$ cat src/rtl/vermibus_router_pkg.sv
// Shared types and constants for the Vermibus data-bus router.
package vermibus_router_pkg;

    typedef enum logic [1:0] {
        IDLE  = 2'd0,
        WAIT  = 2'd1,
        ABORT = 2'd2
    } router_state_t;

    localparam int DEVICE_ID_MSB = 31;
    localparam int DEVICE_ID_LSB = 24;
    localparam int MAX_DEVICES   = 16;

endpackage

$ cat src/rtl/vermibus_router_if.sv
// Bundle of the CPU dbus side (m_*) and the per-channel device side (s_*) of the router.
interface vermibus_router_if
    import vermibus_router_pkg::*;
#(
    parameter int NUM_DEVICES = 4
);
    logic                         m_valid;
    logic [31:0]                  m_address;
    logic [3:0]                   m_wstrobe;
    logic [31:0]                  m_wdata;
    logic [31:0]                  m_rdata;
    logic                         m_ready;
    logic                         m_irq;
    logic [NUM_DEVICES-1:0]       s_valid;
    logic [31:0]                  s_address;
    logic [3:0]                   s_wstrobe;
    logic [31:0]                  s_wdata;
    logic [NUM_DEVICES-1:0][31:0] s_rdata;
    logic [NUM_DEVICES-1:0]       s_ready;
    logic [NUM_DEVICES-1:0]       s_irq;

    // The router itself: slave to the CPU, driver of the device channels.
    modport slave (
        input  m_valid, m_address, m_wstrobe, m_wdata,
        output m_rdata, m_ready, m_irq,
        output s_valid, s_address, s_wstrobe, s_wdata,
        input  s_rdata, s_ready, s_irq
    );

    // The CPU plus devices surrounding the router.
    modport master (
        output m_valid, m_address, m_wstrobe, m_wdata,
        input  m_rdata, m_ready, m_irq,
        input  s_valid, s_address, s_wstrobe, s_wdata,
        output s_rdata, s_ready, s_irq
    );

endinterface

$ cat src/rtl/vermibus_timeout_counter.sv
// Saturating wait-cycle counter for the router; expired flags TIMEOUT_CYCLES reached.
module vermibus_timeout_counter #(
    parameter int TIMEOUT_CYCLES = 256
) (
    input  logic clk,
    input  logic reset_n,
    input  logic start,
    input  logic run,
    input  logic clear,
    output logic expired
);
    localparam int            CW    = $clog2(TIMEOUT_CYCLES + 1);
    localparam logic [CW-1:0] LIMIT = CW'(TIMEOUT_CYCLES);
    localparam logic [CW-1:0] ONE   = CW'(1'b1);

    logic [CW-1:0] cnt_q;
    logic [CW-1:0] cnt_d;

    // Next count: clear beats start beats run; holds at LIMIT instead of wrapping.
    always_comb begin
        cnt_d = cnt_q;
        if (clear) begin
            cnt_d = '0;
        end else if (start) begin
            cnt_d = ONE;
        end else if (run && (cnt_q != LIMIT)) begin
            cnt_d = cnt_q + ONE;
        end else begin
            cnt_d = cnt_q;
        end
    end

    // Count register.
    always_ff @(posedge clk or negedge reset_n) begin
        if (!reset_n) begin
            cnt_q <= '0;
        end else begin
            cnt_q <= cnt_d;
        end
    end

    assign expired = (cnt_q == LIMIT);

endmodule

$ cat src/rtl/vermibus_router.sv
// Address-decoding router from one dbus master to NUM_DEVICES Vermibus channels.
// Optional per-channel transfer counters: define VERMIBUS_ROUTER_STATS_EN.
module vermibus_router
    import vermibus_router_pkg::*;
#(
    parameter int          NUM_DEVICES    = 4,
    parameter logic [7:0]  DEV_IDS [NUM_DEVICES] = '{8'h00, 8'h10, 8'h20, 8'h30},
    parameter int          TIMEOUT_CYCLES = 256,
    parameter logic [31:0] ERROR_RDATA    = 32'hDEADBEEF
) (
    input  logic              clk,
    input  logic              reset_n,
    vermibus_router_if.slave  bus,
    output logic              err_pending,
    output logic [31:0]       err_address,
    input  logic              err_clear
`ifdef VERMIBUS_ROUTER_STATS_EN
    ,
    output logic [31:0]       stats_count [NUM_DEVICES]
`endif
);
    localparam int IDX_W = (NUM_DEVICES > 1) ? $clog2(NUM_DEVICES) : 1;

    router_state_t          state_q;
    router_state_t          state_d;
    logic                   hit_found_s;
    logic [IDX_W-1:0]       hit_idx_s;
    logic                   sel_ready_s;
    logic [NUM_DEVICES-1:0] s_valid_s;
    logic                   m_ready_s;
    logic [31:0]            m_rdata_s;
    logic                   err_event_s;
    logic                   tc_start_s;
    logic                   tc_run_s;
    logic                   tc_clear_s;
    logic                   tc_expired_s;
    logic                   err_pending_q;
    logic                   err_pending_d;
    logic [31:0]            err_address_q;
    logic [31:0]            err_address_d;

    // Descending scan so the lowest matching channel index wins.
    always_comb begin
        hit_found_s = 1'b0;
        hit_idx_s   = '0;
        for (int i = NUM_DEVICES - 1; i >= 0; i--) begin
            if (bus.m_address[DEVICE_ID_MSB:DEVICE_ID_LSB] == DEV_IDS[i]) begin
                hit_found_s = 1'b1;
                hit_idx_s   = IDX_W'(i);
            end else begin
                hit_found_s = hit_found_s;
            end
        end
    end

    assign sel_ready_s = hit_found_s ? bus.s_ready[hit_idx_s] : 1'b0;

    // Master/device response muxing; ABORT masks the device completely.
    always_comb begin
        s_valid_s   = '0;
        m_ready_s   = 1'b0;
        m_rdata_s   = 32'h0000_0000;
        err_event_s = 1'b0;
        if (state_q == ABORT) begin
            m_ready_s   = 1'b1;
            m_rdata_s   = ERROR_RDATA;
            err_event_s = 1'b1;
        end else if (bus.m_valid) begin
            if (hit_found_s) begin
                s_valid_s[hit_idx_s] = 1'b1;
                m_ready_s            = bus.s_ready[hit_idx_s];
                m_rdata_s            = bus.s_rdata[hit_idx_s];
            end else begin
                m_ready_s   = 1'b1;
                m_rdata_s   = ERROR_RDATA;
                err_event_s = 1'b1;
            end
        end else begin
            m_ready_s = 1'b0;
        end
    end

    // FSM next state and timeout counter controls.
    always_comb begin
        state_d    = state_q;
        tc_start_s = 1'b0;
        tc_run_s   = 1'b0;
        tc_clear_s = 1'b0;
        case (state_q)
            IDLE: begin
                if (bus.m_valid && hit_found_s && !sel_ready_s) begin
                    state_d    = WAIT;
                    tc_start_s = 1'b1;
                end else begin
                    state_d = IDLE;
                end
            end
            WAIT: begin
                if (!bus.m_valid || sel_ready_s) begin
                    state_d    = IDLE;
                    tc_clear_s = 1'b1;
                end else if (tc_expired_s) begin
                    state_d    = ABORT;
                    tc_clear_s = 1'b1;
                end else begin
                    tc_run_s = 1'b1;
                end
            end
            ABORT: begin
                state_d    = IDLE;
                tc_clear_s = 1'b1;
            end
            default: begin
                state_d    = IDLE;
                tc_clear_s = 1'b1;
            end
        endcase
    end

    // State register.
    always_ff @(posedge clk or negedge reset_n) begin
        if (!reset_n) begin
            state_q <= IDLE;
        end else begin
            state_q <= state_d;
        end
    end

    vermibus_timeout_counter #(
        .TIMEOUT_CYCLES (TIMEOUT_CYCLES)
    ) u_timeout (
        .clk     (clk),
        .reset_n (reset_n),
        .start   (tc_start_s),
        .run     (tc_run_s),
        .clear   (tc_clear_s),
        .expired (tc_expired_s)
    );

    // Sticky error: clear wins; only the first error address after a clear is kept.
    always_comb begin
        err_pending_d = err_pending_q;
        err_address_d = err_address_q;
        if (err_clear) begin
            err_pending_d = 1'b0;
        end else if (err_event_s && !err_pending_q) begin
            err_pending_d = 1'b1;
            err_address_d = bus.m_address;
        end else begin
            err_pending_d = err_pending_q;
        end
    end

    // Error capture registers.
    always_ff @(posedge clk or negedge reset_n) begin
        if (!reset_n) begin
            err_pending_q <= 1'b0;
            err_address_q <= 32'h0000_0000;
        end else begin
            err_pending_q <= err_pending_d;
            err_address_q <= err_address_d;
        end
    end

`ifdef VERMIBUS_ROUTER_STATS_EN
    logic [31:0] stats_q [NUM_DEVICES];

    // Per-channel completed-transfer counters, saturating.
    always_ff @(posedge clk or negedge reset_n) begin
        if (!reset_n) begin
            for (int i = 0; i < NUM_DEVICES; i++) begin
                stats_q[i] <= 32'h0000_0000;
            end
        end else if (err_clear) begin
            for (int i = 0; i < NUM_DEVICES; i++) begin
                stats_q[i] <= 32'h0000_0000;
            end
        end else begin
            for (int i = 0; i < NUM_DEVICES; i++) begin
                if (s_valid_s[i] && bus.s_ready[i] && (stats_q[i] != 32'hFFFF_FFFF)) begin
                    stats_q[i] <= stats_q[i] + 32'd1;
                end else begin
                    stats_q[i] <= stats_q[i];
                end
            end
        end
    end

    assign stats_count = stats_q;
`endif

    assign bus.s_valid   = s_valid_s;
    assign bus.s_address = bus.m_address;
    assign bus.s_wstrobe = bus.m_wstrobe;
    assign bus.s_wdata   = bus.m_wdata;
    assign bus.m_ready   = m_ready_s;
    assign bus.m_rdata   = m_rdata_s;
    assign bus.m_irq     = |bus.s_irq;
    assign err_pending   = err_pending_q;
    assign err_address   = err_address_q;

endmodule

$ cat src/flat_wrapper.sv
// flat-port wrapper written by rule: the top's interface ports become plain ports
module vermibus_router_flat import vermibus_router_pkg::*;
#(
    parameter int          NUM_DEVICES    = 4,
    parameter logic [7:0]  DEV_IDS [NUM_DEVICES] = '{8'h00, 8'h10, 8'h20, 8'h30},
    parameter int          TIMEOUT_CYCLES = 256,
    parameter logic [31:0] ERROR_RDATA    = 32'hDEADBEEF
)
  (clk, reset_n, err_pending, err_address, err_clear, bus_m_valid, bus_m_address, bus_m_wstrobe, bus_m_wdata, bus_m_rdata, bus_m_ready, bus_m_irq, bus_s_valid, bus_s_address, bus_s_wstrobe, bus_s_wdata, bus_s_rdata, bus_s_ready, bus_s_irq);
  vermibus_router_if #(.NUM_DEVICES(NUM_DEVICES)) bus_i ();
  input  logic clk;
  input  logic reset_n;
  output logic err_pending;
  output logic [31:0] err_address;
  input  logic err_clear;
  input wire logic [$bits(bus_i.m_valid)-1:0] bus_m_valid;
  input wire logic [$bits(bus_i.m_address)-1:0] bus_m_address;
  input wire logic [$bits(bus_i.m_wstrobe)-1:0] bus_m_wstrobe;
  input wire logic [$bits(bus_i.m_wdata)-1:0] bus_m_wdata;
  output wire logic [$bits(bus_i.m_rdata)-1:0] bus_m_rdata;
  output wire logic [$bits(bus_i.m_ready)-1:0] bus_m_ready;
  output wire logic [$bits(bus_i.m_irq)-1:0] bus_m_irq;
  output wire logic [$bits(bus_i.s_valid)-1:0] bus_s_valid;
  output wire logic [$bits(bus_i.s_address)-1:0] bus_s_address;
  output wire logic [$bits(bus_i.s_wstrobe)-1:0] bus_s_wstrobe;
  output wire logic [$bits(bus_i.s_wdata)-1:0] bus_s_wdata;
  input wire logic [$bits(bus_i.s_rdata)-1:0] bus_s_rdata;
  input wire logic [$bits(bus_i.s_ready)-1:0] bus_s_ready;
  input wire logic [$bits(bus_i.s_irq)-1:0] bus_s_irq;
  assign bus_i.m_valid = bus_m_valid;
  assign bus_i.m_address = bus_m_address;
  assign bus_i.m_wstrobe = bus_m_wstrobe;
  assign bus_i.m_wdata = bus_m_wdata;
  assign bus_m_rdata = bus_i.m_rdata;
  assign bus_m_ready = bus_i.m_ready;
  assign bus_m_irq = bus_i.m_irq;
  assign bus_s_valid = bus_i.s_valid;
  assign bus_s_address = bus_i.s_address;
  assign bus_s_wstrobe = bus_i.s_wstrobe;
  assign bus_s_wdata = bus_i.s_wdata;
  assign bus_i.s_rdata = bus_s_rdata;
  assign bus_i.s_ready = bus_s_ready;
  assign bus_i.s_irq = bus_s_irq;
  vermibus_router #(.NUM_DEVICES(NUM_DEVICES), .DEV_IDS(DEV_IDS), .TIMEOUT_CYCLES(TIMEOUT_CYCLES), .ERROR_RDATA(ERROR_RDATA)) u_core (.clk(clk), .reset_n(reset_n), .bus(bus_i), .err_pending(err_pending), .err_address(err_address), .err_clear(err_clear));
endmodule
$ cat config.mk
export PLATFORM = ihp-sg13g2
export DESIGN_NAME = vermibus_router_flat
export DESIGN_NICKNAME = d
export VERILOG_FILES = /design/src/rtl/vermibus_router_pkg.sv /design/src/rtl/vermibus_router_if.sv /design/src/rtl/vermibus_timeout_counter.sv /design/src/rtl/vermibus_router.sv /design/src/flat_wrapper.sv
export SDC_FILE = /design/constraint.sdc
export NUM_CORES = 1
export LEC_CHECK = 0
export BUFFER_PORTS_ARGS = -buffer_cell sg13g2_buf_2
export CAP_MARGIN = 20
export CORE_UTILIZATION = 36
export DETAILED_ROUTE_END_ITERATION = 16
export GPL_TIMING_DRIVEN = 0
export HOLD_SLACK_MARGIN = 0.05
export PLACE_DENSITY = 0.8
export SLEW_MARGIN = 15
export SYNTH_ARGS = -nofsm -noshare
export SYNTH_HDL_FRONTEND = slang
export SYNTH_HIERARCHICAL = 1
export SYNTH_SLANG_ARGS = --single-unit
$ cat constraint.sdc
create_clock -name clk -period 1.56 [get_ports clk]
set_clock_uncertainty 0.1 [all_clocks]
set_input_delay 0.312 -clock clk [delete_from_list [all_inputs] [get_ports clk]]
set_output_delay 0.312 -clock clk [all_outputs]
set_load 0.01 [all_outputs]
$ cat ihp-sg13g2_excerpts/config.mk
# From ihp-sg13g2/config.mk (excerpt)
# A value set with ?= is a default, which the design's own settings replace.
export DONT_USE_CELLS += \
sg13g2_lgcp_1 \
sg13g2_sighold \
sg13g2_slgcp_1 \
sg13g2_dfrbp_2
export MIN_ROUTING_LAYER    ?= Metal2
export MAX_ROUTING_LAYER    ?= Metal5
$ cat ihp-sg13g2_excerpts/tech.lef
# From ihp-sg13g2/lef/sg13g2_tech.lef (excerpt)
LAYER Metal2
  TYPE ROUTING ;
  DIRECTION VERTICAL ;
  PITCH 0.48 ;
  WIDTH 0.20 ;
END Metal2
LAYER Metal3
  TYPE ROUTING ;
  DIRECTION HORIZONTAL ;
  PITCH 0.42 ;
  WIDTH 0.20 ;
END Metal3
LAYER Metal4
  TYPE ROUTING ;
  DIRECTION VERTICAL ;
  PITCH 0.48 ;
  WIDTH 0.20 ;
END Metal4
LAYER Metal5
  TYPE ROUTING ;
  DIRECTION HORIZONTAL ;
  PITCH 0.42 ;
  WIDTH 0.20 ;
END Metal5
# From ihp-sg13g2/lef/sg13g2_stdcell.lef (excerpt)
SITE CoreSite
  CLASS CORE ;
  SIZE 0.48 BY 3.78 ;
END CoreSite
$ cat ihp-sg13g2_excerpts/setRC.tcl
# From ihp-sg13g2/setRC.tcl (excerpt)
# kohm/um and pF/um, for estimates until the routed wires are extracted.
set_layer_rc -layer Metal2 -resistance 2.53519E-03 -capacitance 1.69121E-04
set_layer_rc -layer Metal3 -resistance 1.54329E-03 -capacitance 1.82832E-04
set_layer_rc -layer Metal4 -resistance 6.31424E-04 -capacitance 1.66454E-04
set_layer_rc -layer Metal5 -resistance 6.84051E-04 -capacitance 8.57431E-05
set_wire_rc -signal -resistance 2.07259E-03 -capacitance 1.73072E-04
set_wire_rc -clock -resistance 2.48603E-03 -capacitance 1.44812E-04
$ cat ihp-sg13g2_excerpts/cells.lib
/* An excerpt, not the whole library; the values are those that the flow read. Cells: for some kinds
   of gate, the type with the most total area after synthesis of run 1. Some cells of the worst
   setup path after layout of run 1 are included. Delay tables are given for some arcs of that path,
   cut to the rows and columns near its slews and loads. Everything else is left out. */
/* ihp-sg13g2/lib/sg13g2_stdcell_typ_1p20V_25C.lib */
library (sg13g2_stdcell_typ_1p20V_25C) {
  delay_model : table_lookup;
  capacitive_load_unit (1,pf);
  leakage_power_unit : "1pW";
  time_unit : "1ns";
  voltage_unit : "1V";
  nom_temperature : 25;
  nom_voltage : 1.2;
  operating_conditions (sg13g2_stdcell_typ_1p20V_25C) {
    process : 1;
    temperature : 25;
    voltage : 1.2;
  }
  lu_table_template (TIMING_DELAY_7x7ds1) {
    variable_1 : input_net_transition;
    variable_2 : total_output_net_capacitance;
  }
  cell (sg13g2_buf_1) {
    area : 7.2576;
    cell_leakage_power : 110.317;
    pin (X) {
      direction : "output";
      function : "A";
      max_capacitance : 0.3;
    }
    pin (A) {
      direction : "input";
      capacitance : 0.00226339;
    }
  }
  cell (sg13g2_buf_16) {
    area : 45.36;
    pin (X) {
      direction : "output";
      function : "A";
      max_capacitance : 4.8;
      timing () {
        related_pin : "A";
        timing_sense : positive_unate;
        timing_type : combinational;
        cell_rise (TIMING_DELAY_7x7ds1) {
          index_1 ("0.0186, 0.0966");
          index_2 ("0.001, 0.3744");
          values ( \
            "0.0559696, 0.129942", \
            "0.09361, 0.168776" \
          );
        }
      }
    }
    pin (A) {
      direction : "input";
      capacitance : 0.0170499;
    }
  }
  cell (sg13g2_buf_2) {
    area : 9.072;
    pin (X) {
      direction : "output";
      function : "A";
      max_capacitance : 0.6;
      timing () {
        related_pin : "A";
        timing_sense : positive_unate;
        timing_type : combinational;
        cell_fall (TIMING_DELAY_7x7ds1) {
          index_1 ("0.0966, 0.174");
          index_2 ("0.001, 0.0468, 0.078");
          values ( \
            "0.0973287, 0.160149, 0.195372", \
            "0.121182, 0.185907, 0.221283" \
          );
        }
      }
    }
    pin (A) {
      direction : "input";
      capacitance : 0.00261926;
    }
  }
  cell (sg13g2_buf_8) {
    area : 23.5872;
    pin (X) {
      direction : "output";
      function : "A";
      max_capacitance : 2.4;
      timing () {
        related_pin : "A";
        timing_sense : positive_unate;
        timing_type : combinational;
        cell_rise (TIMING_DELAY_7x7ds1) {
          index_1 ("0.0186, 0.0966");
          index_2 ("0.001, 0.1872");
          values ( \
            "0.0558704, 0.128711", \
            "0.0936785, 0.167695" \
          );
        }
      }
    }
    pin (A) {
      direction : "input";
      capacitance : 0.00856578;
    }
  }
  cell (sg13g2_dfrbpq_1) {
    area : 48.9888;
    cell_leakage_power : 510.516;
    pin (Q) {
      direction : "output";
      function : "IQ";
      max_capacitance : 0.3;
    }
    pin (CLK) {
      direction : "input";
      capacitance : 0.00276968;
    }
    pin (D) {
      direction : "input";
      capacitance : 0.00141962;
    }
    pin (RESET_B) {
      direction : "input";
      capacitance : 0.00508666;
    }
    ff (IQ,IQN) {
      clear : "RESET_B'";
      clocked_on : "CLK";
      next_state : "D";
    }
  }
  cell (sg13g2_mux2_1) {
    area : 18.144;
    cell_leakage_power : 246.339;
    pin (X) {
      direction : "output";
      function : "(!S*A0)+(S*A1)";
      max_capacitance : 0.3;
    }
    pin (A0) {
      direction : "input";
      capacitance : 0.00278055;
    }
    pin (A1) {
      direction : "input";
      capacitance : 0.00288461;
    }
    pin (S) {
      direction : "input";
      capacitance : 0.00505031;
    }
  }
  cell (sg13g2_nand3_1) {
    area : 9.072;
    cell_leakage_power : 87.1848;
    pin (Y) {
      direction : "output";
      function : "!(A*B*C)";
      max_capacitance : 0.3;
      timing () {
        related_pin : "C";
        timing_sense : negative_unate;
        timing_type : combinational;
        cell_fall (TIMING_DELAY_7x7ds1) {
          index_1 ("0.0186, 0.0966");
          index_2 ("0.001, 0.0234");
          values ( \
            "0.0571511, 0.192513", \
            "0.0828929, 0.223763" \
          );
        }
      }
    }
    pin (A) {
      direction : "input";
      capacitance : 0.00287977;
    }
    pin (B) {
      direction : "input";
      capacitance : 0.00300949;
    }
    pin (C) {
      direction : "input";
      capacitance : 0.00297917;
    }
  }
  cell (sg13g2_nor2_1) {
    area : 7.2576;
    cell_leakage_power : 82.9235;
    pin (Y) {
      direction : "output";
      function : "!(A+B)";
      max_capacitance : 0.3;
    }
    pin (A) {
      direction : "input";
      capacitance : 0.00304068;
    }
    pin (B) {
      direction : "input";
      capacitance : 0.00291906;
    }
  }
  cell (sg13g2_nor3_2) {
    area : 16.3296;
    pin (Y) {
      direction : "output";
      function : "!(A+B+C)";
      max_capacitance : 0.6;
      timing () {
        related_pin : "C";
        timing_sense : negative_unate;
        timing_type : combinational;
        cell_rise (TIMING_DELAY_7x7ds1) {
          index_1 ("0.0186, 0.0966, 0.174");
          index_2 ("0.001, 0.0468, 0.078");
          values ( \
            "0.0462979, 0.253526, 0.390759", \
            "0.0695274, 0.282839, 0.420789", \
            "0.0837911, 0.313448, 0.451341" \
          );
        }
      }
    }
    pin (A) {
      direction : "input";
      capacitance : 0.00575969;
    }
    pin (B) {
      direction : "input";
      capacitance : 0.0057518;
    }
    pin (C) {
      direction : "input";
      capacitance : 0.00557185;
    }
  }
  cell (sg13g2_or2_1) {
    area : 9.072;
    pin (X) {
      direction : "output";
      function : "(A+B)";
      max_capacitance : 0.3;
      timing () {
        related_pin : "B";
        timing_sense : positive_unate;
        timing_type : combinational;
        cell_rise (TIMING_DELAY_7x7ds1) {
          index_1 ("0.0186, 0.0966");
          index_2 ("0.001, 0.0234");
          values ( \
            "0.0521907, 0.117816", \
            "0.0863646, 0.152687" \
          );
        }
      }
    }
    pin (A) {
      direction : "input";
      capacitance : 0.00246875;
    }
    pin (B) {
      direction : "input";
      capacitance : 0.00229712;
    }
  }
  cell (sg13g2_or4_2) {
    area : 16.3296;
    pin (X) {
      direction : "output";
      function : "(A+B+C+D)";
      max_capacitance : 0.6;
      timing () {
        related_pin : "A";
        timing_sense : positive_unate;
        timing_type : combinational;
        cell_fall (TIMING_DELAY_7x7ds1) {
          index_1 ("0.0186, 0.0966");
          index_2 ("0.001, 0.0468");
          values ( \
            "0.231704, 0.337034", \
            "0.257882, 0.363022" \
          );
        }
      }
    }
    pin (A) {
      direction : "input";
      capacitance : 0.00256792;
    }
    pin (B) {
      direction : "input";
      capacitance : 0.00249513;
    }
    pin (C) {
      direction : "input";
      capacitance : 0.0024635;
    }
    pin (D) {
      direction : "input";
      capacitance : 0.00237806;
    }
  }
}
* After elaboration in Yosys (flattened, before gate mapping)
Index checks and enable logic that the tools add are counted.
Storage, ports and cells: register bits after elaboration 44, bits in latches 0, memory bits (writable) 0, ROM bits 0, input bits 208, word-level logic and storage cells 75, memories kept 0
Cells by class: add/subtract/negate cells 1, multiply operators 0, div/mod/pow operators 0, order comparisons 2, eq/ne operators 8, shift operators 0, multiplexer cells 44, bitwise gates (word level) 1, reductions and logical operators 15
Operators with widths (number):
- 2-to-1 mux 32 bit | 4
- binary-select mux 32 bit (select 2 bit) | 1
- 2-to-1 mux 9 bit | 3
- 2-to-1 mux 1 bit | 23
- equality test 8 x 6 -> 1 bit (second input constant) | 2
- 2-to-1 mux 2 bit | 6
- 2-to-1 mux 4 bit | 3
- adder 9 x 1 -> 9 bit (second input constant) | 1
- equality test 9 bit (second input constant) | 1
- inequality test 9 bit (second input constant) | 1
- equality test 8 x 5 -> 1 bit (second input constant) | 1
- zero test 8 bit | 1
- logical AND 1 bit | 5
- one-hot mux 2 bit (2 select lines) | 1
- OR reduction 4 bit | 1
- zero test 1 bit | 3
- < comparator 2 x 3 -> 1 bit (second input constant) | 1
- inequality test 3 x 1 -> 1 bit (second input constant) | 1
- nonzero test 3 bit | 1
- binary-select mux 1 bit (select 2 bit) | 1
- demux 1 bit (select 2 bit) | 1
- equality test 2 x 1 -> 1 bit (second input constant) | 1
- equality test 2 bit (second input constant) | 1
- >= comparator 2 x 1 -> 1 bit (second input constant) | 1
- other kinds (6) | 6

* Logic depth before layout (Yosys ltp)
Gate-level depths: netlist of run 1.
depth after elaboration 15, gate-level depth with buffers 10, mapped depth without buffers 9

* By module
The synthesis of run 1 kept the hierarchy.
Modules (own cells, without submodules):
- vermibus_router | instances 1, cells an instance 333, area an instance 5079.4 um2, sequential area each 1714.6 um2
- vermibus_timeout_counter | instances 1, cells an instance 47, area an instance 818.3 um2, sequential area each 440.9 um2

* Worst setup path before layout of run 1
OpenSTA, ideal clock, no wires.
kind in2reg, start point input port bus_m_address[29], end point register u_core.u_timeout.cnt_q[8], arrival 1.436 ns, data required time 1.338 ns, path slack -0.098 ns, stages on the path 10, path buffers 2, path through buf_4 > mux4_1 > nand3_1 > nand3b_1 > nor2_1 > and4_1 > buf_4 > nand4_1 > xor2_1 > nor2_1
On the way: elaborated cells on any way between the ends 29, those cells by class 3 x eq/ne; 19 x mux; 7 x reduce/logical
RTL lines:
- start: declaration | line flat_wrapper.sv:17 | input wire logic [$bits(bus_i.m_address)-1:0] bus_m_address;
- equality test 8 x 6 -> 1 bit | line vermibus_router.sv:47 | if (bus.m_address[DEVICE_ID_MSB:DEVICE_ID_LSB] == DEV_IDS[i]) begin
- 2-to-1 mux 2 bit (4 in a row) | line vermibus_router.sv:47
- binary-select mux 1 bit (select 2 bit) | line vermibus_router.sv:56 | assign sel_ready_s = hit_found_s ? bus.s_ready[hit_idx_s] : 1'b0;
- 2-to-1 mux 1 bit (not written as such) | line vermibus_router.sv:56
- 2-to-1 mux 1 bit * | line vermibus_router.sv:56
- logical OR 1 bit * | line vermibus_router.sv:99 | if (!bus.m_valid || sel_ready_s) begin
- 2-to-1 mux 1 bit * | line vermibus_router.sv:99
- 2-to-1 mux 1 bit * | line vermibus_router.sv:89 | case (state_q)
- via u_core.tc_run_s | line vermibus_router.sv:34 | logic tc_run_s;
- logical AND 1 bit * | line vermibus_timeout_counter.sv:26 | end else if (run && (cnt_q != LIMIT)) begin
- nonzero test 3 bit (no source line) *
- end signal: assignment | line vermibus_timeout_counter.sv:38 | cnt_q <= cnt_d;
- end: declaration | line vermibus_timeout_counter.sv:16 | logic [CW-1:0] cnt_q;
Mark *: on every way through the listed nets, which the timed path passes. The rest lies on a longest branch. The select of a mux whose other input is x is not followed. A chain may end at the register's enable or synchronous reset.

* Final worst setup path of run 1
start point input port bus_m_address[24], end point output port bus_m_rdata[26]
On the way: word-level cells in the longest chain between the ends 10, elaborated cells on any way between the ends 17, those cells by class 3 x eq/ne; 13 x mux; 1 x reduce/logical
Ends and longest elaborated chain:
- equality test 8 x 6 -> 1 bit | line vermibus_router.sv:47
- 2-to-1 mux 2 bit (4 in a row) | line vermibus_router.sv:47
- binary-select mux 32 bit (select 2 bit) | line vermibus_router.sv:72 | m_rdata_s = bus.s_rdata[hit_idx_s];
- 2-to-1 mux 32 bit (not written as such) | line vermibus_router.sv:72
- 2-to-1 mux 32 bit * | line vermibus_router.sv:69 | if (hit_found_s) begin
- 2-to-1 mux 32 bit * | line vermibus_router.sv:68 | end else if (bus.m_valid) begin
- 2-to-1 mux 32 bit * | line vermibus_router.sv:64 | if (state_q == ABORT) begin
- end: declaration | line flat_wrapper.sv:20 | output wire logic [$bits(bus_i.m_rdata)-1:0] bus_m_rdata;
Mark *: on every way between the ends. The rest lies on a longest branch, timed or not. The select of a mux whose other input is x is not followed.

* The excerpt's cells in the synthesized netlist of run 1
Cells by type:
- dfrbpq_1 | number 44, total area 2155.5 um2
- mux2_1 | number 59, total area 1070.5 um2
- buf_1 | number 73, total area 529.8 um2
- nor2_1 | number 41, total area 297.6 um2
- nand3_1 | number 29, total area 263.1 um2
- buf_8 | number 7, total area 165.1 um2
- nor3_2 | number 2, total area 32.7 um2
- or2_1 | number 3, total area 27.2 um2
- or4_2 | number 1, total area 16.3 um2
- buf_2 | number 1, total area 9.1 um2
- types not in the excerpt (23) | number 120, total area 1330.9 um2
- all cells | number 380, total area 5897.7 um2

* Worst setup path after layout of run 1, arc by arc
With extracted wires. A load is pins plus wire; the timer also models wire resistance, so a delay can differ from the table's value at that load.
Start of the path: kind in2out, arrival at the input port 0.3120 ns
Arcs:
- buf_16 | pins A to X, edges fall to fall, wire delay to the input 0.0002 ns, input slew 0.0004 ns, fanout 4, output load 0.0179 pF, arc delay 0.0574 ns
- or4_2 | pins A to X, edges fall to fall, wire delay to the input 0.0002 ns, input slew 0.0187 ns, fanout 4, output load 0.0305 pF, arc delay 0.2990 ns
- nor3_2 | pins C to Y, edges fall to rise, wire delay to the input 0.0009 ns, input slew 0.0992 ns, fanout 2, output load 0.0064 pF, arc delay 0.0954 ns
- or2_1 | pins B to X, edges rise to rise, wire delay to the input 0.0001 ns, input slew 0.0867 ns, fanout 1, output load 0.0093 pF, arc delay 0.1065 ns
- buf_8 | pins A to X, edges rise to rise, wire delay to the input 0.0001 ns, input slew 0.0485 ns, fanout 4, output load 0.0530 pF, arc delay 0.0906 ns
- buf_16 | pins A to X, edges rise to rise, wire delay to the input 0.0008 ns, input slew 0.0392 ns, fanout 2, output load 0.0297 pF, arc delay 0.0716 ns
- buf_8 | pins A to X, edges rise to rise, wire delay to the input 0.0004 ns, input slew 0.0221 ns, fanout 2, output load 0.0115 pF, arc delay 0.0617 ns
- nand3_1 | pins C to Y, edges rise to fall, wire delay to the input 0.0002 ns, input slew 0.0194 ns, fanout 1, output load 0.0090 pF, arc delay 0.1057 ns
- buf_2 | pins A to X, edges fall to fall, wire delay to the input 0.0001 ns, input slew 0.1033 ns, fanout 1, output load 0.0132 pF, arc delay 0.1161 ns
At the end point: arrival 1.3190 ns, data required time 1.1480 ns, path slack -0.1710 ns

==> impl_metrics.yaml, run 1 <==
sta:
  setup_viol: 36
  hold_violations: 0
  rsz0062_at_grt: "yes"
  finalCritPeriodShare_pct: 111.0
  drv_fanout: 0
  worst_pin_slew_ps: 230.6
  setup_ws_ps: -171.0
  finalSetupTns_ps: -5113
  fmax_ghz: 0.5777
  max-slew-margin-rel_pct: 90.80
  drv_slew: 0
  min_period_ps: 1731
power:
  peakVddDrop_uv: 2946
  p_leak_nw: 461.6
  total_power_mw: 3.132
  power_density_mw_per_mm2: 309.2
placement:
  placement.io_buffers: 309
  dp_cells: 714
  dp_hpwl_um: 19130
  gp_congestion: 0.6256
  placed_cell_area_mm2: 0.008887
worst_hold_path:
  hold_path_class: "input port to flop"
cts:
  root_buffer: "buf_4"
  clk_pin_slew_ps: 40
  clkSinkCount: 44
  clk_latency_ps: 220
  cts_buffers: 9
  ctsLongestPathBuffers: 2
  htree_levels: 3
  cts_tree: "done"
die:
  core_area_mm2: 0.01593
  core.rowCount: 33
  die_h_um: 163.0
  ios: 347
  die_x_um: 163.0
  taps: 0
  start_util_pct: 37.04
  die_area_mm2: 0.02657
critical_path:
  cp.buffers_inverters: 5
  worstSetupStartpointType: "input port"
  path_cells: "buf_16 -> or4_2 -> nor3_2 -> or2_1 -> buf_8 -> buf_16 -> buf_8 -> nand3_1 -> buf_2"
  worstSetupPathType: "input port to output pin"
  critPathMaxStageDelay_ps: 300
  worstPathArrival_ps: 1320
  end_kind: "output pin"
  critPathSlowestCell: "or4_2"
  crit_family: "simple AND/OR/NAND/NOR gates"
  path_max_fanout: 4
  required_ps: 1150
synth:
  synth_comb_area_leader: "simple AND/OR/NAND/NOR gates"
  syn_nets: 588
  synth_xor_area_share_pct: 1.969
  synthMuxAreaShare_pct: 20.49
  ys_warn_count: 5
  synth_compound_area_share_pct: 5.399
  synthSimpleGateAreaFrac_pct: 20.98
  ys_ff_latch: 44
  synth.distinct_cells: 33
  syn_inst: 380
  synth.cell_area_mm2: 0.005899
  avgSynthCellArea_um2: 15.52
  ys_seq_area_share_pct: 36.55
final_layout:
  drive_gt1_share_pct: 52.44
  n_antenna_cell: 0
  instances_no_fill: 759
  fillCellCount: 793
  area_growth_pct: 71.70
  post-route-util_pct: 63.59
  final_cell_mix: "buf_2 (316), buf_1 (98), mux2_1 (59), dfrbpq_1 (44), nor2_1 (34)"
  fin_area_mm2: 0.01013
  layout_commonest_cell: "buf_2"
  nets: 965
route:
  drc_errors: 0
  antenna_left: 0
  wl_per_cell_um: 29.71
  firstDrtPassIters: 4
  drt_iter0_drc: 236
  routed_wl_um: 22550
  vias: 4051
  viasPerCell: 5.337
global_routing:
  grtUsagemetal4_pct: 0
  busiest_layer: "Metal2"
  grt_use_metal2_pct: 28.59
  gr-usage-metal3_pct: 15.75
  grt_start_max_net_pins: 9
  grt_usage_pct: 10.73
  grt-ovfl-total: 0
  grt_pass1_wl_um: 31820
  grt_pass1_vias: 4189
  antenna_found_initial: 0
outcome:
  status: "finished with violations"
  violations: "setup timing"
flow_run:
  maxCapViolations: 0
## path summary, 6_finish.rpt
| check | from | endpoint | slack, ps | depth (start not counted) |
|---|---|---|---|---|
| min | err_clear | u_core/err_pending | 120 | 2 |
| max | bus_m_address[24] | bus_m_rdata[26] | -170 | 9 |
| min in group asynchronous | reset_n | u_core/err_address[27] | 300 | 2 |
| max reg2reg | u_core/state_q[1] | u_core/err_address[3] | 120 | 8 |
| max in group asynchronous | reset_n | u_core/err_address[14] | 530 | 4 |
| min reg2reg | u_core/err_address[5] | u_core/err_address[5] | 220 | 1 |
## layer usage
layer / share of wire (%) / vias up / routed length [um]
Metal1: - / 2053 / -
Metal3: 40 / 129 / 9072
Metal4: 3.3 / 0 / 740
Metal5: 0 / - / 0
Metal2: 56 / 1869 / 12740
## area by class of cell
cell class | count | area (um^2) | share of cell area, %
Buffer | 90 | 979.8 | 9.674
Clock buffer | 9 | 130.6 | 1.290
Clock inverter | 4 | 21.77 | 0.2150
Inverter | 5 | 27.22 | 0.2687
Multi-Input combinational cell | 241 | 3037 | 29.99
Sequential cell | 44 | 2156 | 21.28
Timing Repair Buffer | 366 | 3776 | 37.28
## cells in the mapped netlist
library cell | instances | area [um^2]
nor2b_1 | 1 | 9.072
buf_1 | 73 | 529.8
buf_2 | 1 | 9.072
a21o_1 | 1 | 12.70
mux2_1 | 59 | 1070
nor3_1 | 2 | 18.14
buf_4 | 7 | 101.6
nor4_1 | 11 | 119.8
inv_1 | 5 | 27.22
nand3_1 | 29 | 263.1
mux2_2 | 5 | 99.79
and4_1 | 1 | 14.52
dlygate4sd2_1 | 2 | 29.03
xnor2_1 | 2 | 29.03
or2_1 | 3 | 27.22
nand2b_1 | 3 | 27.22
nand4_1 | 3 | 32.66
nand2_1 | 30 | 217.7
xor2_1 | 6 | 87.09
or4_2 | 1 | 16.33
and2_1 | 2 | 18.14
dfrbpq_1 | 44 | 2156
a22oi_1 | 24 | 260.4
or4_1 | 1 | 14.52
nor4_2 | 3 | 65.32
a21oi_1 | 3 | 27.22
nor3_2 | 2 | 32.66
buf_8 | 7 | 165.1
mux4_1 | 1 | 38.10
nor2_1 | 41 | 297.6
nand3b_1 | 4 | 50.80
o21ai_1 | 2 | 18.14
nor2b_2 | 1 | 12.70
## flip-flops by register name, indices dropped and copies added (netlist names)
signal / flops
u_core/err_address: 32
u_core/err_pending: 1
u_core/u_timeout/cnt_q: 9
u_core/state_q: 2
## logic make-up (layout without fill, tap and decap cells)
| family | count (synthesis) | in the layout |
|---|---|---|
| AOI/OAI and AO/OA | 30 | 30 |
| xor gates and xnor gates | 8 | 8 |
| buffers and inverters | 95 | 474 |
| DFF | 44 | 44 |
| muxes | 65 | 65 |
| and+or+nand+nor | 138 | 138 |
## repair_timing
| item | 4_1_cts | 5_1_grt |
|---|---|---|
| resized for setup | 81 | 19 |
| setup buffers | 22 | 13 |
| hold buffers | 0 | 0 |
| endpoints found under the setup margin | 64 | 69 |
| pin swaps | 49 | 28 |
## metrics by stage
| stage | setup WS [ps] | hold slack [ps] |
|---|---|---|
| after floorplan | -15.90 | 198.6 |
| after global placement | -350.0 | 205.0 |
| after detailed placement | -572.7 | 210.0 |
| after CTS | -196.2 | 110.8 |
| after global routing | -243.7 | 102.1 |
| final | -171.0 | 118.1 |
## power by group
| group | total, mW | internal [mW] | switching (mW) |
|---|---|---|---|
| logic | 0.873 | 0.515 | 0.358 |
| clock network | 0.460 | 0.220 | 0.240 |
| registers | 1.80 | 1.73 | 0.0658 |
| total | 3.13 | 2.47 | 0.664 |
(Power assumes the default switching activity.)
==> run 2: changes to the inputs <==
==> constraint.sdc (replaced) <==
create_clock -name clk -period 1.56 [get_ports clk]
set_clock_uncertainty 0.1 [all_clocks]
set_input_delay 0.078 -clock clk [delete_from_list [all_inputs] [get_ports clk]]
set_output_delay 0.078 -clock clk [all_outputs]
set_load 0.01 [all_outputs]
==> run 2 against run 1 <==
Net effect: the flow now finishes without violations; critical endpoint is now u_core/u_timeout/cnt_q[8]; non-clock buffer count is 13 higher; final cell count rose by 1.7%; power hardly changed; hold slack lost 36 ps; wire length increased by 3.6%; clock power is 1% higher; clock-buffer cell count stayed put; combinational power is 0.7% lower; first-iteration DRC count is 5.5% lower; largest cell class unchanged; sequential share of layout area rose by 0.97 points.
==> impl_metrics.yaml, run 2 (synthesis gave the netlist of run 1 again) <==
sta:
  hold_violations: 0
  holdWs_ps: 82.48
  worst_pin_slew_ps: 361.8
  drv_slew: 0
  rsz0062_at_grt: "yes"
  max-slew-margin-rel_pct: 85.57
  fmax_ghz: 0.6683
  setup_ws_ps: 63.74
  finalSetupTns_ps: 0
  finalCritPeriodShare_pct: 95.91
  setup_viol: 0
  drv_fanout: 0
  min_period_ps: 1496
final_layout:
  fin_area_mm2: 0.009736
  area_growth_pct: 65.06
  nets: 978
  largest_reg_flops: 32
  drive_gt1_share_pct: 47.41
  instances_no_fill: 772
  post-route-util_pct: 61.13
  final_cell_mix: "buf_2 (317), buf_1 (100), mux2_1 (59), dfrbpq_1 (38), nor2_1 (37)"
  layout_commonest_cell: "buf_2"
  n_antenna_cell: 0
critical_path:
  r2r_cells: 7
  path_cells: "buf_2 -> dlygate4sd3_1 -> nand3b_1 -> nor2_2 -> and4_1 -> buf_4 -> nand4_1 -> xor2_1 -> nor2_1"
  required_ps: 1570
  end_kind: "flop"
  critPathMaxStageDelay_ps: 390
  crit_start: "bus_m_valid"
  critPathCapture: "u_core/u_timeout/cnt_q[8]"
  rrSetupSlack_ps: 90
  worstReg2RegStart: "u_core/state_q[1]"
  path_max_fanout: 7
  worstSetupPathType: "input port to flop"
  worstSetupStartpointType: "input port"
  critPathSlowestCell: "dlygate4sd3_1"
  worstPathArrival_ps: 1500
  reg2reg_to: "u_core/err_address[19]"
global_routing:
  grt-ovfl-total: 0
  grt_pass1_vias: 4305
  grt_usage_pct: 11.42
  grt_pass1_wl_um: 33350
  grt_start_max_net_pins: 9
  antenna_found_initial: 0
die:
  core.rowCount: 33
  core_area_mm2: 0.01593
  start_util_pct: 37.04
  die_h_um: 163.0
  taps: 0
  die_area_mm2: 0.02657
  ios: 347
  die_x_um: 163.0
route:
  antenna_left: 0
  viasPerCell: 5.377
  firstDrtPassIters: 4
  drt_iter0_drc: 223
  wl_per_cell_um: 30.27
  drc_errors: 0
  vias: 4151
  routed_wl_um: 23370
power:
  combPwrFrac_pct: 27.7
  switching_share_pct: 21.40
  clkPwrFrac_pct: 14.9
  p_sw_mw: 0.6700
  p_int_mw: 2.460
  sequentialPowerShare_pct: 57.4
  peakVddDrop_uv: 8384
  p_leak_nw: 473.4
  total_power_mw: 3.131
  power_density_mw_per_mm2: 321.5
cts:
  root_buffer: "buf_4"
  clk_pin_slew_ps: 40
  cts_tree: "done"
  ctsLongestPathBuffers: 2
  cts_buffers: 9
  clk_latency_ps: 230
  clkSinkCount: 44
  htree_levels: 3
placement:
  placed_cell_area_mm2: 0.008883
  dp_hpwl_um: 18940
  dp_cells: 714
  placement.io_buffers: 309
  gp_congestion: 0.6258
  dpl_worst_slack_ps: -202.1
flow_run:
  maxCapViolations: 0
worst_hold_path:
  hold_path_class: "input port to flop"
outcome:
  status: "complete, no violations"
==> run 2: cell types whose count changed in the layout (fill, tap and decap cells not counted), sizes merged <==
cell | before | now
dlygate4sd1 | 2 | 0
dlygate4sd3 | 0 | 33
dlygate4sd2 | 0 | 2
buf | 463 | 443
==> run 2: routing by layer <==
metal | wire length, um | track usage (%)
Metal2 | 12730 | 29.70
Metal5 | 0 | 0
Metal4 | 908 | 0.4137
Metal3 | 9730 | 17.01
==> run 2: final cells by class <==
cell class,count,area [um^2]
multi-input combinational,241,2901
timing repair buffer,379,3645
sequential,44,2166
inverter,5,27.22
clock buffer,9,130.6
fill,813,6191
buffer,90,843.7
clock inverter,4,21.77
==> run 2: critical path, delay by kind of cell <==
kind                   cells  cell delay [ps]
XOR/XNOR                   1              130
buffers and inverters      3              600
AND/OR/NAND/NOR            5              690
==> run 2: how the worst min path moves through the flow <==
stage          cells after the start                         to         startpoint  slack (ps)
2_1_floorplan                      1         u_core/err_pending          err_clear          30
3_3_place_gp                       2         u_core/err_pending          err_clear         100
3_5_place_dp                       2         u_core/err_pending          err_clear         110
4_1_cts                            5  u_core/u_timeout/cnt_q[0]        bus_m_valid          70
5_1_grt                            4  u_core/u_timeout/cnt_q[0]        bus_m_valid          70
6_report                           3     u_core/err_address[29]  bus_m_address[29]          80
==> run 2: power by group through the flow <==
stage                     Combinational, mW  Clock [mW]  Sequential (mW)
after floorplan                       0.305           0             1.84
after global placement                0.767           0             1.80
after detailed placement              0.797           0             1.81
after CTS                             0.855       0.479             1.79
after global routing                  0.929       0.527             1.81
final                                 0.867       0.466             1.80
==> run 2: repair_timing <==
| item | in CTS | in global routing |
|---|---|---|
| resized for setup | 5 | 17 |
| hold buffers | 33 | 0 |
| pin swaps | 3 | 7 |
| hold endpoints to repair | 35 | 0 |
| setup buffers | 7 | 5 |
| setup endpoints to repair | 45 | 50 |
==> run 3: changes to the inputs <==
ABC_AREA = 0   (was not set)
CELL_PAD_IN_SITES_DETAIL_PLACEMENT = 0   (was not set)
CELL_PAD_IN_SITES_GLOBAL_PLACEMENT = 1   (was not set)
CORE_UTILIZATION = 25   (was 36)
==> run 3 against run 2 <==
Net effect: combinational power is 3.0% lower; register-to-register slack hardly changed; utilization is 19 points lower; critical endpoint is now u_core/u_timeout/cnt_q[5].
==> impl_metrics.yaml, run 3 (synthesis gave the netlist of run 1 again) <==
outcome:
  status: "complete, no violations"
critical_path:
  worstPathArrival_ps: 1420
  r2r_cells: 10
  critPathCapture: "u_core/u_timeout/cnt_q[5]"
  cp_common_cell: "nor2_1"
  worstReg2RegStart: "u_core/u_timeout/cnt_q[3]"
  required_ps: 1510
  worstSetupPathType: "flop to flop"
  critPathMaxStageDelay_ps: 210
  rrSetupSlack_ps: 90
  worstSetupStartpointType: "flop"
  critPathSlowestCell: "dfrbpq_1"
  crit_start: "u_core/u_timeout/cnt_q[3]"
  path_max_fanout: 6
  reg2reg_to: "u_core/u_timeout/cnt_q[5]"
  path_cells: "nor4_1 -> nand4_1 -> nor2_1 -> nand2b_1 -> nor2_2 -> and4_1 -> buf_4 -> nand3_1 -> xor2_1 -> nor2_1"
  end_kind: "flop"
sta:
  rsz0062_at_grt: "no"
  finalSetupTns_ps: 0
  drv_fanout: 0
  holdWs_ps: 126.2
  min_period_ps: 1471
  hold_violations: 0
  finalCritPeriodShare_pct: 94.27
  max-slew-margin-rel_pct: 83.10
  fmax_ghz: 0.6800
  worst_pin_slew_ps: 423.7
  setup_viol: 0
  drv_slew: 0
  setup_ws_ps: 89.38
route:
  viasPerCell: 5.000
  drc_errors: 0
  wl_per_cell_um: 28.06
  antenna_left: 0
  vias: 3860
  firstDrtPassIters: 4
  drt_iter0_drc: 120
  routed_wl_um: 21660
final_layout:
  layout_commonest_cell: "buf_2"
  area_growth_pct: 66.07
  nets: 978
  n_antenna_cell: 0
  drive_gt1_share_pct: 46.24
  largest_reg_flops: 32
  post-route-util_pct: 42.31
  instances_no_fill: 772
  final_cell_mix: "buf_2 (318), buf_1 (101), mux2_1 (59), dfrbpq_1 (44), nor2_1 (40)"
global_routing:
  antenna_found_initial: 0
  grt_pass1_wl_um: 30810
  grt-ovfl-total: 0
  gr-usage-metal3_pct: 13.37
  grtUsagemetal4_pct: 0
  grt_usage_pct: 7.722
  grt_start_max_net_pins: 9
  busiest_layer: "Metal2"
  grt_pass1_vias: 4037
  grt_use_metal2_pct: 17.98
die:
  ios: 347
  taps: 0
  start_util_pct: 25.48
  die_h_um: 188.6
  core.rowCount: 40
  die_area_mm2: 0.03557
  core_area_mm2: 0.02315
  die_x_um: 188.6
power:
  p_leak_nw: 911.6
  power_density_mw_per_mm2: 342.6
  peakVddDrop_uv: 4459
cts:
  clk_latency_ps: 170
  cts_tree: "done"
  root_buffer: "buf_8"
  htree_levels: 3
  clkSinkCount: 44
  ctsLongestPathBuffers: 2
  cts_buffers: 9
  clk_pin_slew_ps: 30
placement:
  placement.io_buffers: 309
  dpl_worst_slack_ps: -191.4
  dp_cells: 714
  dp_hpwl_um: 18530
  gp_congestion: 0.6439
flow_run:
  maxCapViolations: 0
worst_hold_path:
  hold_path_class: "input port to flop"
run 3: cell count changes in the layout (fill, tap and decap cells not counted), sizes merged:
cell / before / now
buf: 443 / 444
dlygate4sd3: 33 / 32
run 3: timing repair:
| item | 4_1_cts | 5_1_grt |
|---|---|---|
| setup buffers | 7 | 6 |
| hold buffers | 32 | 0 |
| setup endpoints to repair | 44 | 40 |
| gates cloned | 0 | 0 |
| resized for setup | 1 | 8 |
| hold endpoints to repair | 33 | 0 |
| pin swaps | 4 | 3 |
run 3: critical path: cells and delay by family (launching register included):
family | cells | cell delay, ps
xor+xnor | 1 | 110
buf+inv | 1 | 80
flops | 1 | 210
simple gates | 8 | 840
run 3: how the worst min path moves through the flow:
stage | slack [ps] | depth (start not counted) | from | end
after floorplan | 30 | 1 | err_clear | u_core/err_pending
after global placement | 110 | 2 | err_clear | u_core/err_pending
after detailed placement | 120 | 2 | err_clear | u_core/err_pending
after CTS | 120 | 4 | bus_m_valid | u_core/u_timeout/cnt_q[0]
after global routing | 140 | 4 | bus_m_valid | u_core/u_timeout/cnt_q[0]
final | 130 | 4 | bus_m_valid | u_core/u_timeout/cnt_q[0]
run 3: per-stage QoR:
stage	instance area (um^2)	total power, mW
2_1_floorplan	5899	2.141
4_1_cts	9727	3.372
5_1_grt	9796	3.492
3_5_place_dp	8883	2.603
6_report	9796	3.356
3_3_place_gp	8702	2.584
run 3: report_power, final:
| part | internal [mW] | switching [mW] | total, mW |
|---|---|---|---|
| Combinational | 0.504 | 0.337 | 0.841 |
| Clock | 0.431 | 0.284 | 0.716 |
| Sequential | 1.74 | 0.0606 | 1.80 |
run 3: final cells by class:
class                      count  area [um^2]
timing repair buffer         379         3649
sequential                    44         2156
inverter                       5        27.22
multi-input combinational    241         2896
fill                        1433        13360
clock buffer                   9        212.3
clock inverter                 4        21.77
buffer                        90        834.6
run 3: metal layers:
layer   routed length (um)  up-vias
Metal2               10680     1736
Metal5                   0        -
Metal1                   -     2079
Metal3               10730       45
Metal4                 253        0
